===== src/rtl/booth_check_pkg.sv =====
// booth_check_pkg: sequencer state encoding, LFSR taps and saturating increment
package booth_check_pkg;
    typedef enum logic [1:0] {ST_IDLE, ST_SETTLE, ST_COMPARE, ST_DONE} state_t;
    function automatic logic [127:0] lfsr_taps(input int width);
        return width == 8   ? 128'hB8 :
               width == 16  ? 128'hB400 :
               width == 32  ? 128'hA300_0000 :
               width == 64  ? 128'hD800_0000_0000_0000 :
               width == 128 ? 128'hE100_0000_0000_0000_0000_0000_0000_0000 : 128'h0;
    endfunction
    function automatic logic [31:0] sat_inc(input logic [31:0] v, input logic [31:0] max);
        return v == max ? v : v + 32'd1;
    endfunction
endpackage


===== src/rtl/booth_vec_gen.sv =====
// booth_vec_gen: {B,A} operand generator, incrementing counter or right-shift Galois LFSR
module booth_vec_gen import booth_check_pkg::*; #(
    parameter int W    = 8,
    parameter int MODE = 0
) (
    input  logic         clk,
    input  logic         rst_n,
    input  logic         load,
    input  logic         step,
    input  logic [W-1:0] seed,
    output logic [W-1:0] vec
);
    localparam logic [W-1:0] TAPS = W'(lfsr_taps(W));
    logic [W-1:0] nxt;
    assign nxt = MODE == 1 ? (vec >> 1) ^ (vec[0] ? TAPS : '0) : vec + W'(1);
    always_ff @(posedge clk) begin
        if (!rst_n)
            vec <= '0;
        else if (load)
            vec <= (MODE == 1 && seed == '0) ? W'(1) : seed;
        else if (step)
            vec <= nxt;
    end
endmodule


===== src/rtl/booth_check_sequencer.sv =====
// booth_check_sequencer: drives shared operands into the Booth variants and checks them against the reference product
module booth_check_sequencer import booth_check_pkg::*; #(
    parameter int TAM    = 4,
    parameter int NVEC   = 256,
    parameter int SETTLE = 2,
    parameter int MODE   = 0,
    parameter int CW     = 16
) (
    input  logic                  clk,
    input  logic                  rst_n,
    input  logic                  start,
    input  logic [2*TAM-1:0]      seed,
    input  logic signed [2*TAM-1:0] Y,
    input  logic signed [2*TAM-1:0] X,
    input  logic signed [2*TAM-1:0] W,
    input  logic signed [2*TAM-1:0] S,
    output logic [TAM-1:0]        A,
    output logic [TAM-1:0]        B,
    output logic                  busy,
    output logic                  done,
    output logic [CW-1:0]         err_y,
    output logic [CW-1:0]         err_x,
    output logic [CW-1:0]         err_w,
    output logic [2:0]            fail_mask,
    output logic [TAM-1:0]        first_a,
    output logic [TAM-1:0]        first_b,
    output logic                  first_valid
);
    localparam int SW = $clog2(SETTLE + 1);
    localparam int IW = $clog2(NVEC + 1);
    localparam logic [CW-1:0] CMAX = '1;
    state_t         state;
    logic [SW-1:0]  scnt;
    logic [IW-1:0]  idx;
    logic [2*TAM-1:0] vec;
    logic [2:0]     mis;
    assign {B, A} = vec;
    assign mis = {W != S, X != S, Y != S};
    assign busy = state != ST_IDLE || start;
    booth_vec_gen #(.W(2*TAM), .MODE(MODE)) u_gen (
        .clk  (clk),
        .rst_n(rst_n),
        .load (state == ST_IDLE && start),
        .step (state == ST_COMPARE),
        .seed (seed),
        .vec  (vec)
    );
    always_ff @(posedge clk) begin
        if (!rst_n) begin
            state       <= ST_IDLE;
            scnt        <= '0;
            idx         <= '0;
            done        <= 1'b0;
            err_y       <= '0;
            err_x       <= '0;
            err_w       <= '0;
            fail_mask   <= '0;
            first_a     <= '0;
            first_b     <= '0;
            first_valid <= 1'b0;
        end else begin
            done <= 1'b0;
            case (state)
                ST_IDLE: if (start) begin
                    state       <= ST_SETTLE;
                    scnt        <= SW'(SETTLE - 1);
                    idx         <= '0;
                    err_y       <= '0;
                    err_x       <= '0;
                    err_w       <= '0;
                    fail_mask   <= '0;
                    first_a     <= '0;
                    first_b     <= '0;
                    first_valid <= 1'b0;
                end
                ST_SETTLE: begin
                    scnt <= scnt - SW'(1);
                    if (scnt == '0) state <= ST_COMPARE;
                end
                ST_COMPARE: begin
                    if (mis[0]) err_y <= CW'(sat_inc(32'(err_y), 32'(CMAX)));
                    if (mis[1]) err_x <= CW'(sat_inc(32'(err_x), 32'(CMAX)));
                    if (mis[2]) err_w <= CW'(sat_inc(32'(err_w), 32'(CMAX)));
                    fail_mask <= fail_mask | mis;
                    if (|mis && !first_valid) begin
                        first_a     <= A;
                        first_b     <= B;
                        first_valid <= 1'b1;
                    end
                    idx <= idx + IW'(1);
                    if (idx == IW'(NVEC - 1)) begin
                        state <= ST_DONE;
                        done  <= 1'b1;
                    end else begin
                        state <= ST_SETTLE;
                        scnt  <= SW'(SETTLE - 1);
                    end
                end
                default: state <= ST_IDLE;
            endcase
        end
    end
endmodule

===== config.mk =====
export PLATFORM = asap7
export DESIGN_NAME = booth_check_sequencer
export DESIGN_NICKNAME = d
export VERILOG_FILES = /design/src/rtl/booth_check_pkg.sv /design/src/rtl/booth_vec_gen.sv /design/src/rtl/booth_check_sequencer.sv
export SDC_FILE = /design/constraint.sdc
export NUM_CORES = 1
export LEC_CHECK = 0
export BUFFER_PORTS_ARGS = -buffer_cell BUFx2_ASAP7_75t_R
export CAP_MARGIN = 40
export CORE_UTILIZATION = 55
export CORNER = BC
export CTS_BUF_LIST = BUFx4_ASAP7_75t_R
export DETAILED_ROUTE_END_ITERATION = 6
export PLACE_DENSITY_LB_ADDON = 0.2
export SLEW_MARGIN = 20
export SYNTH_ARGS = -nofsm -noshare
export SYNTH_HDL_FRONTEND = slang
export SYNTH_HIERARCHICAL = 1
export SYNTH_MINIMUM_KEEP_SIZE = 0
export SYNTH_SLANG_ARGS = --single-unit
export TNS_END_PERCENT = 50

===== constraint.sdc =====
# times in ps, capacitances in fF
create_clock -name clk -period 315 [get_ports clk]
set_input_delay 15.75 -clock clk [delete_from_list [all_inputs] [get_ports clk]]
set_output_delay 15.75 -clock clk [all_outputs]
set_load 0.5 [all_outputs]

; After elaboration in Yosys (flattened, before gate mapping)
; Index checks and enable logic that the tools add are counted.
; W data, S select, Z words.
[totals]
inputBits = 43
reg_bits = 82
output_inout_bits = 70
elab_cells = 88
[classes]
n_mux = 31
n_reduce_logical = 19
n_bitwise = 1
add_sub_neg = 6
n_eq_ne = 19
[ops]
columns = operator, count
row1 = $mux W16, 7
row2 = $pmux W16 S2, 3
row3 = $add A16 B1 Y16 const B, 3
row4 = $eq A16 B16 Y1 const B, 3
row5 = $ne A8 B8 Y1, 3
row6 = $ne A2 B2 Y1 const B, 10
row7 = $pmux W9 S2, 1
row8 = $mux W8, 2
row9 = $pmux W4 S2, 2
row10 = $mux W4, 3
row11 = $pmux W2 S3, 2
row12 = $reduce_and A4 Y1, 3
row13 = $add A9 B1 Y9 const B, 1
row14 = $eq A9 B8 Y1 const B, 1
row15 = $mux W9, 1
row16 = $add A8 B1 Y8 const B, 1
row17 = $mux W2, 4
row18 = $pmux W3 S2, 1
row19 = $reduce_and A2 Y1, 3
row20 = $reduce_and A3 Y1, 2
row21 = $reduce_bool A2 Y1, 3
row22 = $logic_not A2 Y1, 2
row23 = $mux W1, 3
row24 = $mux W3, 1
row25 = other kinds (10), 11

; Longest topological paths before layout
; Gate-level depths: netlist of the first run.
[depth]
ltp_word = 5
ltp_mapped = 11

; Hierarchy
; The synthesis of the first run kept the hierarchy.
[modules_own_cells]
columns = module, n_inst, area_each_um2, cells_per_inst
row1 = booth_check_sequencer, 1, 60.901, 496
row2 = booth_vec_gen, 1, 7.159, 61

; Worst setup path after synthesis of the first run
; OpenSTA, ideal clock, no wires.
[synth_timing]
kind = reg-to-reg
start = register state[1]
end = register err_y[2]
required_time_ps = 300.8
setup_ps = 14.2
path_buffers = 2
path_slack_ps = 68.6
synth_period_minus_slack_ps = 246.4
arrival_time_ps = 232.2
path_stages_with_launch = 11
cell_sequence = DFFHQNx1 INVx5 OR3x1 BUFx6f INVx8 AO21x2 OA31x2 OAI21x1 BUFx6f OR5x1 OAI21x1
[synth_via]
elab_chain_cells = 3
elab_cells_between_ends = 8
[synth_lines]
columns = item, line_no
row1 = start: declaration, booth_check_sequencer.sv:32  ; state_t state;
row2 = start signal: assignment, booth_check_sequencer.sv:50  ; state <= ST_IDLE;
row3 = start signal: assignment, booth_check_sequencer.sv:65  ; state <= ST_SETTLE;
row4 = start signal: assignment, booth_check_sequencer.sv:78  ; if (scnt == '0) state <= ST_COMPARE;
row5 = $eq A2 B2 Y1 or $logic_not A2 Y1 (tied branches), booth_check_sequencer.sv:63  ; case (state)
row6 = $ne A2 B2 Y1 (no line) or $reduce_bool A2 Y1 (tied branches), n/a
row7 = $reduce_and A4 Y1 (no line), n/a
row8 = end signal: assignment, booth_check_sequencer.sv:81  ; if (mis[0]) err_y <= CW'(sat_inc(32'(err_y), 32'(CMAX)));
row9 = end: declaration, booth_check_sequencer.sv:21  ; output logic [CW-1:0] err_y,
; Parallel ways exist; a longest one is shown, timed or not.
; A chain may end at the register's enable or synchronous reset.

; Worst setup path in the final report of the first run
[layout_timing]
start = register state[0]
end = register err_y[1]
; The elaborated chain is that of the path after synthesis.

==> reports/results.ini, run 1 <==
[status]
status=finished, final reports clean

[routing]
postRouteAntennaNets=0
via_count=5402
drtIter0Drc=123
first_pass_iters=4
route.detailed.drc=0
wl_per_cell_um=1.86
vias_per_cell=7.21
routed_wl_um=1390

[grt]
overflow=0
use_m4_pct=2.92
grt_busiest_layer=M2
gr-usage-m3_pct=19.4
grt_pass1_vias=5101
grt_pass1_wl_um=2270
grt.total_usage_pct=9.66
grt_max_degree=47
m2_usage_pct=20.6

[power]
powerDensity_mw_per_mm2=9620
irDropWorstVdd_mv=5.36
leakage_uw=0.0506

[setup_path]
end_kind=flop
crit_required_ps=354
r2r_cells=8
worstSetupPathType=flop to flop
r2r_slack_ps=25
cp-start-kind=flop
crit-reg2reg-launch=state[0]
r2r-end=err_y[1]
crit_arrival_ps=329
path_max_fanout=22

[sta]
slew_violations=0
setup_viol=0
rsz0062_at_grt=false
tightest_slew_ps=132
finClkSkew_ps=3.29
layout_setup_ws_ps=25.0
tns_ps=0
hold_viol=0
max_freq_ghz=3.45
max-slew-margin-rel_pct=58.9
min_period_ps=290
fin_crit_sh_pct=92.1

[synth]
synth.distinct_cells=39
synth_ff_type=DFFHQNx1
yosys.area_share.simple_pct=24.9
syn_area_per_cell_um2=0.122
synth_nets=600
synthArstFlopShare_pct=0
synth_xor_area_share_pct=6.86
ys_seq_area_share_pct=35.1
synth_comb_area_leader=simple AND/OR/NAND/NOR gates
synthAdderAreaFrac_pct=0
synth_warnings=33
syn_area_um2=68.1
synth_cells=557
synth-seq-cells=82
synth-compound-area-share_pct=23.6

[clocking]
cts_tree=built
clkTransAtPathRegs_ps=19
htree_levels=3
cts_sinks=82
cts_made_buffers=9
postCtsSetupBuffers=0
clockBufferDepth=2
clock_latency_ps=48
cts-root-buf=BUFx4

[placed_design]
io_buffer_count=112
globalplace.congestion=0.532
post-place-ws_ps=26.9
hpwlAfterDp_um=1050

[flow_run]
maxCapViolCount=0

[floorplan]
fp.dieH_um=13.1
initial_utilization_pct=56.9
rows=40
coreArea_um2=120
io_pins=113
dieArea_um2=172
chipWidth_um=13.1

[final_layout]
syn_to_final_growth_pct=15.5
nets=708
fillers=664
drive_above_1_share_pct=39.0
diodes=0

[min_path]
holdPathStages=4
min_to=u_gen/vec[3]
hold_class=primary input to flop
hp-start=seed[3]

-- cell usage after synthesis, types with 3 or more instances --
master	count	share of area (%)
OR4x1	14	2.1
AND5x1	5	0.86
BUFx2	22	2.4
AOI21x1	11	1.9
AOI22x1	6	1.3
NOR2x1	21	2.7
NAND2x1	16	2.1
BUFx6f	3	0.64
AO32x1	26	4.5
OR3x1	35	4.5
AND3x1	31	4.0
DFFHQNx1	82	35
AND2x2	21	2.7
XOR2x2	16	3.8
OAI21x1	14	2.4
AO21x1	30	3.9
OA211x2	10	1.7
OA21x2	36	5.4
XNOR2x2	12	2.8
INVx1	90	5.8
OR2x2	17	2.2
AOI211x1	3	0.77
AND4x1	10	1.5
OR5x1	7	1.2
-- logic make-up (layout without fill, tap and decap cells) --
logic type,Yosys count,count (layout)
and+or+nand+nor,182,182
AOI/OAI and AO/OA,144,144
buffers and inverters,120,232
DFF,82,82
xor gates and xnor gates,29,29
-- layout by cell type (no fill, tap or decap), types with 10 or more instances in the layout --
cell	count
BUFx4	10
INVx1	90
OA211x2	10
OR4x1	14
AND3x1	31
AND2x2	21
AO21x1	30
OR3x1	35
OAI21x1	14
OA21x2	36
DFFHQNx1	82
XNOR2x2	12
AO32x1	26
BUFx2	119
AOI21x1	11
AND4x1	10
NOR2x1	21
NAND2x1	16
XOR2x2	16
OR2x2	17
-- repair_timing --
| item | in CTS | in global routing |
|---|---|---|
| hold buffers | 7 | 0 |
| resized for setup | 0 | 0 |
| setup endpoints to repair | 0 | 0 |
| endpoints found under the hold margin | 7 | 0 |
-- state kept, by name, indices dropped and copies added, names as in the netlist --
| register | count |
|---|---|
| err_w | 16 |
| err_x | 16 |
| err_y | 16 |
| idx | 9 |
| u_gen/vec | 8 |
| first_a | 4 |
| first_b | 4 |
| fail_mask | 3 |
| scnt | 2 |
| state | 2 |
| done | 1 |
| first_valid | 1 |
-- metal layers --
layer	vias up	routed length, um
M7	-	0
M6	0	0
M5	0	76
M4	87	105
M3	311	687
M2	2851	523
M1	2153	-
-- area by class of cell --
cell class | instances | area, um^2 | area share, %
Multi-Input combinational cell | 355 | 37.7 | 47.9
Clock buffer | 10 | 1.02 | 1.30
Sequential cell | 82 | 23.9 | 30.4
Clock inverter | 5 | 0.292 | 0.371
Inverter | 93 | 4.27 | 5.43
Tap cell | 80 | 2.33 | 2.97
Timing Repair Buffer | 124 | 9.11 | 11.6
-- how the worst max path moves through the flow --
stage / end / from / depth (start not counted)
after floorplan: err_y[2] / state[1] / 10
after global placement: err_y[1] / state[0] / 8
after detailed placement: err_y[1] / state[0] / 8
after CTS: err_y[1] / state[0] / 8
after global routing: err_y[1] / state[0] / 8
final: err_y[1] / state[0] / 8
-- per-stage QoR --
step	cell area (um^2)	util, %	hold slack (ps)	total power (uW)	instances
floorplan	68.1	-	22.8	531	557
global placement	76.8	64.2	39.1	553	727
detailed placement	76.8	64.2	39.7	554	727
CTS	78.6	65.7	1.43	756	749
global route	78.6	65.7	0.429	773	749
finish	78.6	65.7	2.21	756	749
-- critical path, cell delays in order (launching register included) --
cell	delay, ps
DFFHQNx1	63
INVx4	12
OR3x1	36
INVx8	17
AO21x2	20
OA31x2	23
OAI21x1	32
NOR2x1	43
AO32x1	28
-- power by group --
part / switching [uW] / internal (uW)
Sequential: 7.44 / 399
Combinational: 68.9 / 66.2
Clock: 134 / 80.9
Total: 210 / 546
(Power assumes the default switching activity.)
==> run 2: changes to the inputs <==
--- a/config.mk
+++ b/config.mk
@@ -9,7 +9,6 @@
 export CAP_MARGIN = 40
 export CORE_UTILIZATION = 55
 export CORNER = BC
-export CTS_BUF_LIST = BUFx4_ASAP7_75t_R
 export DETAILED_ROUTE_END_ITERATION = 6
 export PLACE_DENSITY_LB_ADDON = 0.2
 export SLEW_MARGIN = 20
==> reports/results.ini, run 2 (synthesis results as in run 1) <==
[grt]
grt_max_degree=47
overflow=0
grt_pass1_wl_um=2270
grt.total_usage_pct=9.73
grt_pass1_vias=5115

[final_layout]
drive_above_1_share_pct=39.3
final_cell_mix=BUFx2 (123), INVx1 (90), DFFHQNx1 (82)
nets=711
syn_to_final_growth_pct=16.7
final_common_cell=BUFx2
diodes=0
fillers=653
fin_cells=752
top_regs=err_w (16), err_x (16), err_y (16)

[routing]
via_count=5425
routed_wl_um=1400
first_pass_iters=3
vias_per_cell=7.21
route.detailed.drc=0
postRouteAntennaNets=0
drtIter0Drc=123
wl_per_cell_um=1.86

[setup_path]
cpMaxStageDelayCell=DFFHQNx1
cp-start-kind=flop
crit_chain=INVx4 -> OR3x1 -> INVx8 -> AO21x2 -> OA31x2 -> OAI21x1 -> NOR2x1 -> AO32x1
path_max_fanout=22
crit_family=compound AO/OA/AOI/OAI gates
crit_required_ps=354
critPathBufInv=2
end_kind=flop
cpPeakStageDelay_ps=63
worstSetupPathType=flop to flop
crit_arrival_ps=329

[min_path]
hold_class=primary input to flop

[floorplan]
rows=40
io_pins=113
dieArea_um2=172
initial_utilization_pct=56.9
fp.dieH_um=13.1
coreArea_um2=120
chipWidth_um=13.1

[placed_design]
dp_cells=727
hpwlAfterDp_um=1050
globalplace.congestion=0.532
post-place-ws_ps=26.9
io_buffer_count=112

[clocking]
cts-root-buf=BUFx4
cts_sinks=82
clkTransAtPathRegs_ps=19
htree_levels=3
cts_made_buffers=9
clockBufferDepth=2
cts_tree=built
clock_latency_ps=48

[sta]
max-slew-margin-rel_pct=59.1
slew_violations=0
hold_viol=0
setup_viol=0
layout_setup_ws_ps=24.9
rsz0062_at_grt=false
max_freq_ghz=3.45
fin_crit_sh_pct=92.1
tns_ps=0
min_period_ps=290
finClkSkew_ps=3.14
tightest_slew_ps=131

[status]
status=finished, final reports clean

[power]
leakage_uw=0.0514
irDropWorstVdd_mv=4.82
powerDensity_mw_per_mm2=10400

[flow_run]
maxCapViolCount=0

[run 2: cell count changes in the layout (fill, tap and decap cells not counted), sizes merged]
cell | previous run | this run
BUF | 134 | 142
INV | 98 | 93
[run 2: power breakdown]
| part | internal (uW) | leakage (uW) | switching [uW] |
|---|---|---|---|
| clock network | 151 | 0.00159 | 133 |
| logic | 66.8 | 0.0364 | 69.2 |
| registers | 399 | 0.0135 | 7.42 |
| total | 617 | 0.0514 | 210 |
[run 2: final cells by class]
type,count,area (um^2),share of cell area [%]
multi-input cells,355,37.7,47.4
flip-flops and latches,82,23.9,30.1
repair buffers,127,9.33,11.7
inverters,93,4.27,5.38
well taps,80,2.33,2.94
clock buffers,15,1.92,2.42
[run 2: worst paths after layout]
kind              startpoint            to  slack, ps  cells past startpoint
setup / recovery    state[0]      err_y[1]         25                      8
hold / removal       seed[2]  u_gen/vec[2]          3                      4
setup reg to reg    state[0]      err_y[1]         25                      8
hold reg to reg    err_x[15]     err_x[15]         40                      1
[run 2: through the flow]
step	power [uW]	util (%)	instance area, um^2	hold slack, ps
after floorplan	531	-	68.1	22.8
after global placement	553	64.2	76.8	39.1
after detailed placement	554	64.2	76.8	39.7
after CTS	826	66.3	79.2	0.993
after global routing	844	66.4	79.4	0.188
final	826	66.4	79.4	3.04
[run 2: routing by layer]
| metal | wire [um] | global-route usage (%) |
|---|---|---|
| M3 | 689 | 19.6 |
| M6 | 0 | 0 |
| M5 | 79 | 4.50 |
| M7 | 0 | 0 |
| M2 | 517 | 20.4 |
| M4 | 114 | 2.94 |
[run 2: what timing repair did]
| item | CTS | global route |
|---|---|---|
| hold buffers | 7 | 3 |
| endpoints found under the hold margin | 7 | 3 |
| resized for setup | 0 | 0 |
| setup buffers | 0 | 0 |
[run 2: worst min-delay path, stage by stage]
cell and delay [ps]:
BUFx2 11, BUFx2 12, AND2x2 12, AO32x1 13
==> run 3: changes to the inputs <==
--- a/config.mk
+++ b/config.mk
@@ -5,7 +5,7 @@
 export SDC_FILE = /design/constraint.sdc
 export NUM_CORES = 1
 export LEC_CHECK = 0
-export BUFFER_PORTS_ARGS = -buffer_cell BUFx2_ASAP7_75t_R
+export BUFFER_PORTS_ARGS = -buffer_cell BUFx4_ASAP7_75t_R
 export CAP_MARGIN = 40
 export CORE_UTILIZATION = 55
 export CORNER = BC
==> reports/results.ini, run 3 (synthesis results as in run 1) <==
[final_layout]
multi_input_area_um2=37.7
final_util_pct=69.0
final_cell_mix=BUFx4 (121), INVx1 (90), DFFHQNx1 (82)
top_regs=err_w (16), err_x (16), err_y (16)
drive_above_1_share_pct=39.1
fillers=622
seqCellArea_um2=23.9
diodes=0
nets=708
syn_to_final_growth_pct=21.1
final_common_cell=BUFx4

[floorplan]
chipWidth_um=13.1
rows=40
io_pins=113
dieArea_um2=172
initial_utilization_pct=56.9
fp.dieH_um=13.1
coreArea_um2=120

[routing]
route.detailed.drc=0
vias_per_cell=7.11
wl_per_cell_um=1.87
routed_wl_um=1410
via_count=5335
postRouteAntennaNets=0
drtIter0Drc=164
first_pass_iters=4

[sta]
hold_viol=0
setup_viol=0
tns_ps=0
fin_crit_sh_pct=91.4
max-slew-margin-rel_pct=57.3
max_freq_ghz=3.47
hold_ws_ps=7.56
min_period_ps=288
rsz0062_at_grt=false
slew_violations=0
tightest_slew_ps=137
finClkSkew_ps=3.77

[placed_design]
io_buffer_count=112
globalplace.congestion=0.536
hpwlAfterDp_um=1050

[setup_path]
worstSetupPathType=flop to flop
cpMaxStageDelayCell=DFFHQNx1
cp-start-kind=flop
crit_required_ps=354
crit_chain=INVx4 -> OR3x1 -> INVx8 -> AO21x2 -> OA31x2 -> OAI21x1 -> NOR2x1 -> AO32x1
path_max_fanout=22
end_kind=flop
cpPeakStageDelay_ps=63
crit_arrival_ps=327
r2r_cells=8

[status]
status=finished, final reports clean

[clocking]
cts_made_buffers=9
htree_levels=3
clock_latency_ps=49
postCtsSetupBuffers=0
clkTransAtPathRegs_ps=20
cts_sinks=82
clockBufferDepth=2
cts_tree=built
cts-root-buf=BUFx4

[min_path]
holdPathStages=4
hold_class=primary input to flop

[power]
powerDensity_mw_per_mm2=10000
combPwrFrac_pct=17.6
clkPwrFrac_pct=33.3
fin_total_pwr_uw=826
leakage_uw=0.0552
irDropWorstVdd_mv=5.30
internal-power_uw=609
power_switching_share_pct=26.2
p_sw_uw=217
seqPwrFrac_pct=49.2

[flow_run]
maxCapViolCount=0

[grt]
grt_pass1_wl_um=2300
grt_max_degree=49
overflow=0
grt_pass1_vias=5088
grt.total_usage_pct=9.85

## run 3: changes by cell type in the layout (fill, tap and decap cells not counted)
cell,before,now
BUFx24,0,1
BUFx4,9,121
BUFx2,123,8
BUFx12,3,0
INVx3,0,3
## run 3: cell type report
type | count | share of cell area, %
multi-input cells | 355 | 45.7
flip-flops and latches | 82 | 29.0
repair buffers | 124 | 15.0
inverters | 93 | 5.18
well taps | 80 | 2.83
clock buffers | 13 | 2.02
clock inverters | 3 | 0.265
## run 3: timing repair
action	CTS	global route
resized for setup	0	0
hold buffers	6	1
hold endpoints to repair	6	1
## run 3: metrics by stage
stage | instances | cell area (um^2) | setup slack, ps
after floorplan | 557 | 68.1 | 68.6
after global placement | 727 | 80.0 | 30.4
after detailed placement | 727 | 80.0 | 26.7
after CTS | 749 | 82.4 | 28.4
after global routing | 750 | 82.4 | 15.3
final | 750 | 82.4 | 27.2
## run 3: worst max-delay path, delay by kind of cell (launching register included)
| family | cells | cell delay, ps |
|---|---|---|
| buf+inv | 2 | 29 |
| simple gates | 2 | 79 |
| flops | 1 | 63 |
| compound gates | 4 | 104 |
## run 3: path summary, 6_finish.rpt
check                  to      start  slack [ps]
max              err_y[1]   state[0]          27
min          u_gen/vec[4]    seed[4]           8
max reg2reg      err_y[1]   state[0]          27
min reg2reg     err_x[15]  err_x[15]          40
## run 3: metal layers
metal | GRT usage (%) | wire length (um) | vias up
M5 | 4.19 | 74 | 0
M6 | 0 | 0 | 0
M1 | - | - | 2153
M4 | 2.92 | 107 | 90
M2 | 21.2 | 513 | 2775
M3 | 19.7 | 710 | 317
M7 | 0 | 0 | -
## run 3: power by group through the flow
| stage | logic, uW | registers (uW) | clock network [uW] |
|---|---|---|---|
| 2_1_floorplan | 112 | 419 | 0 |
| 3_3_place_gp | 142 | 421 | 0 |
| 3_5_place_dp | 143 | 421 | 0 |
| 4_1_cts | 145 | 406 | 277 |
| 5_1_grt | 151 | 406 | 289 |
| 6_report | 145 | 406 | 275 |
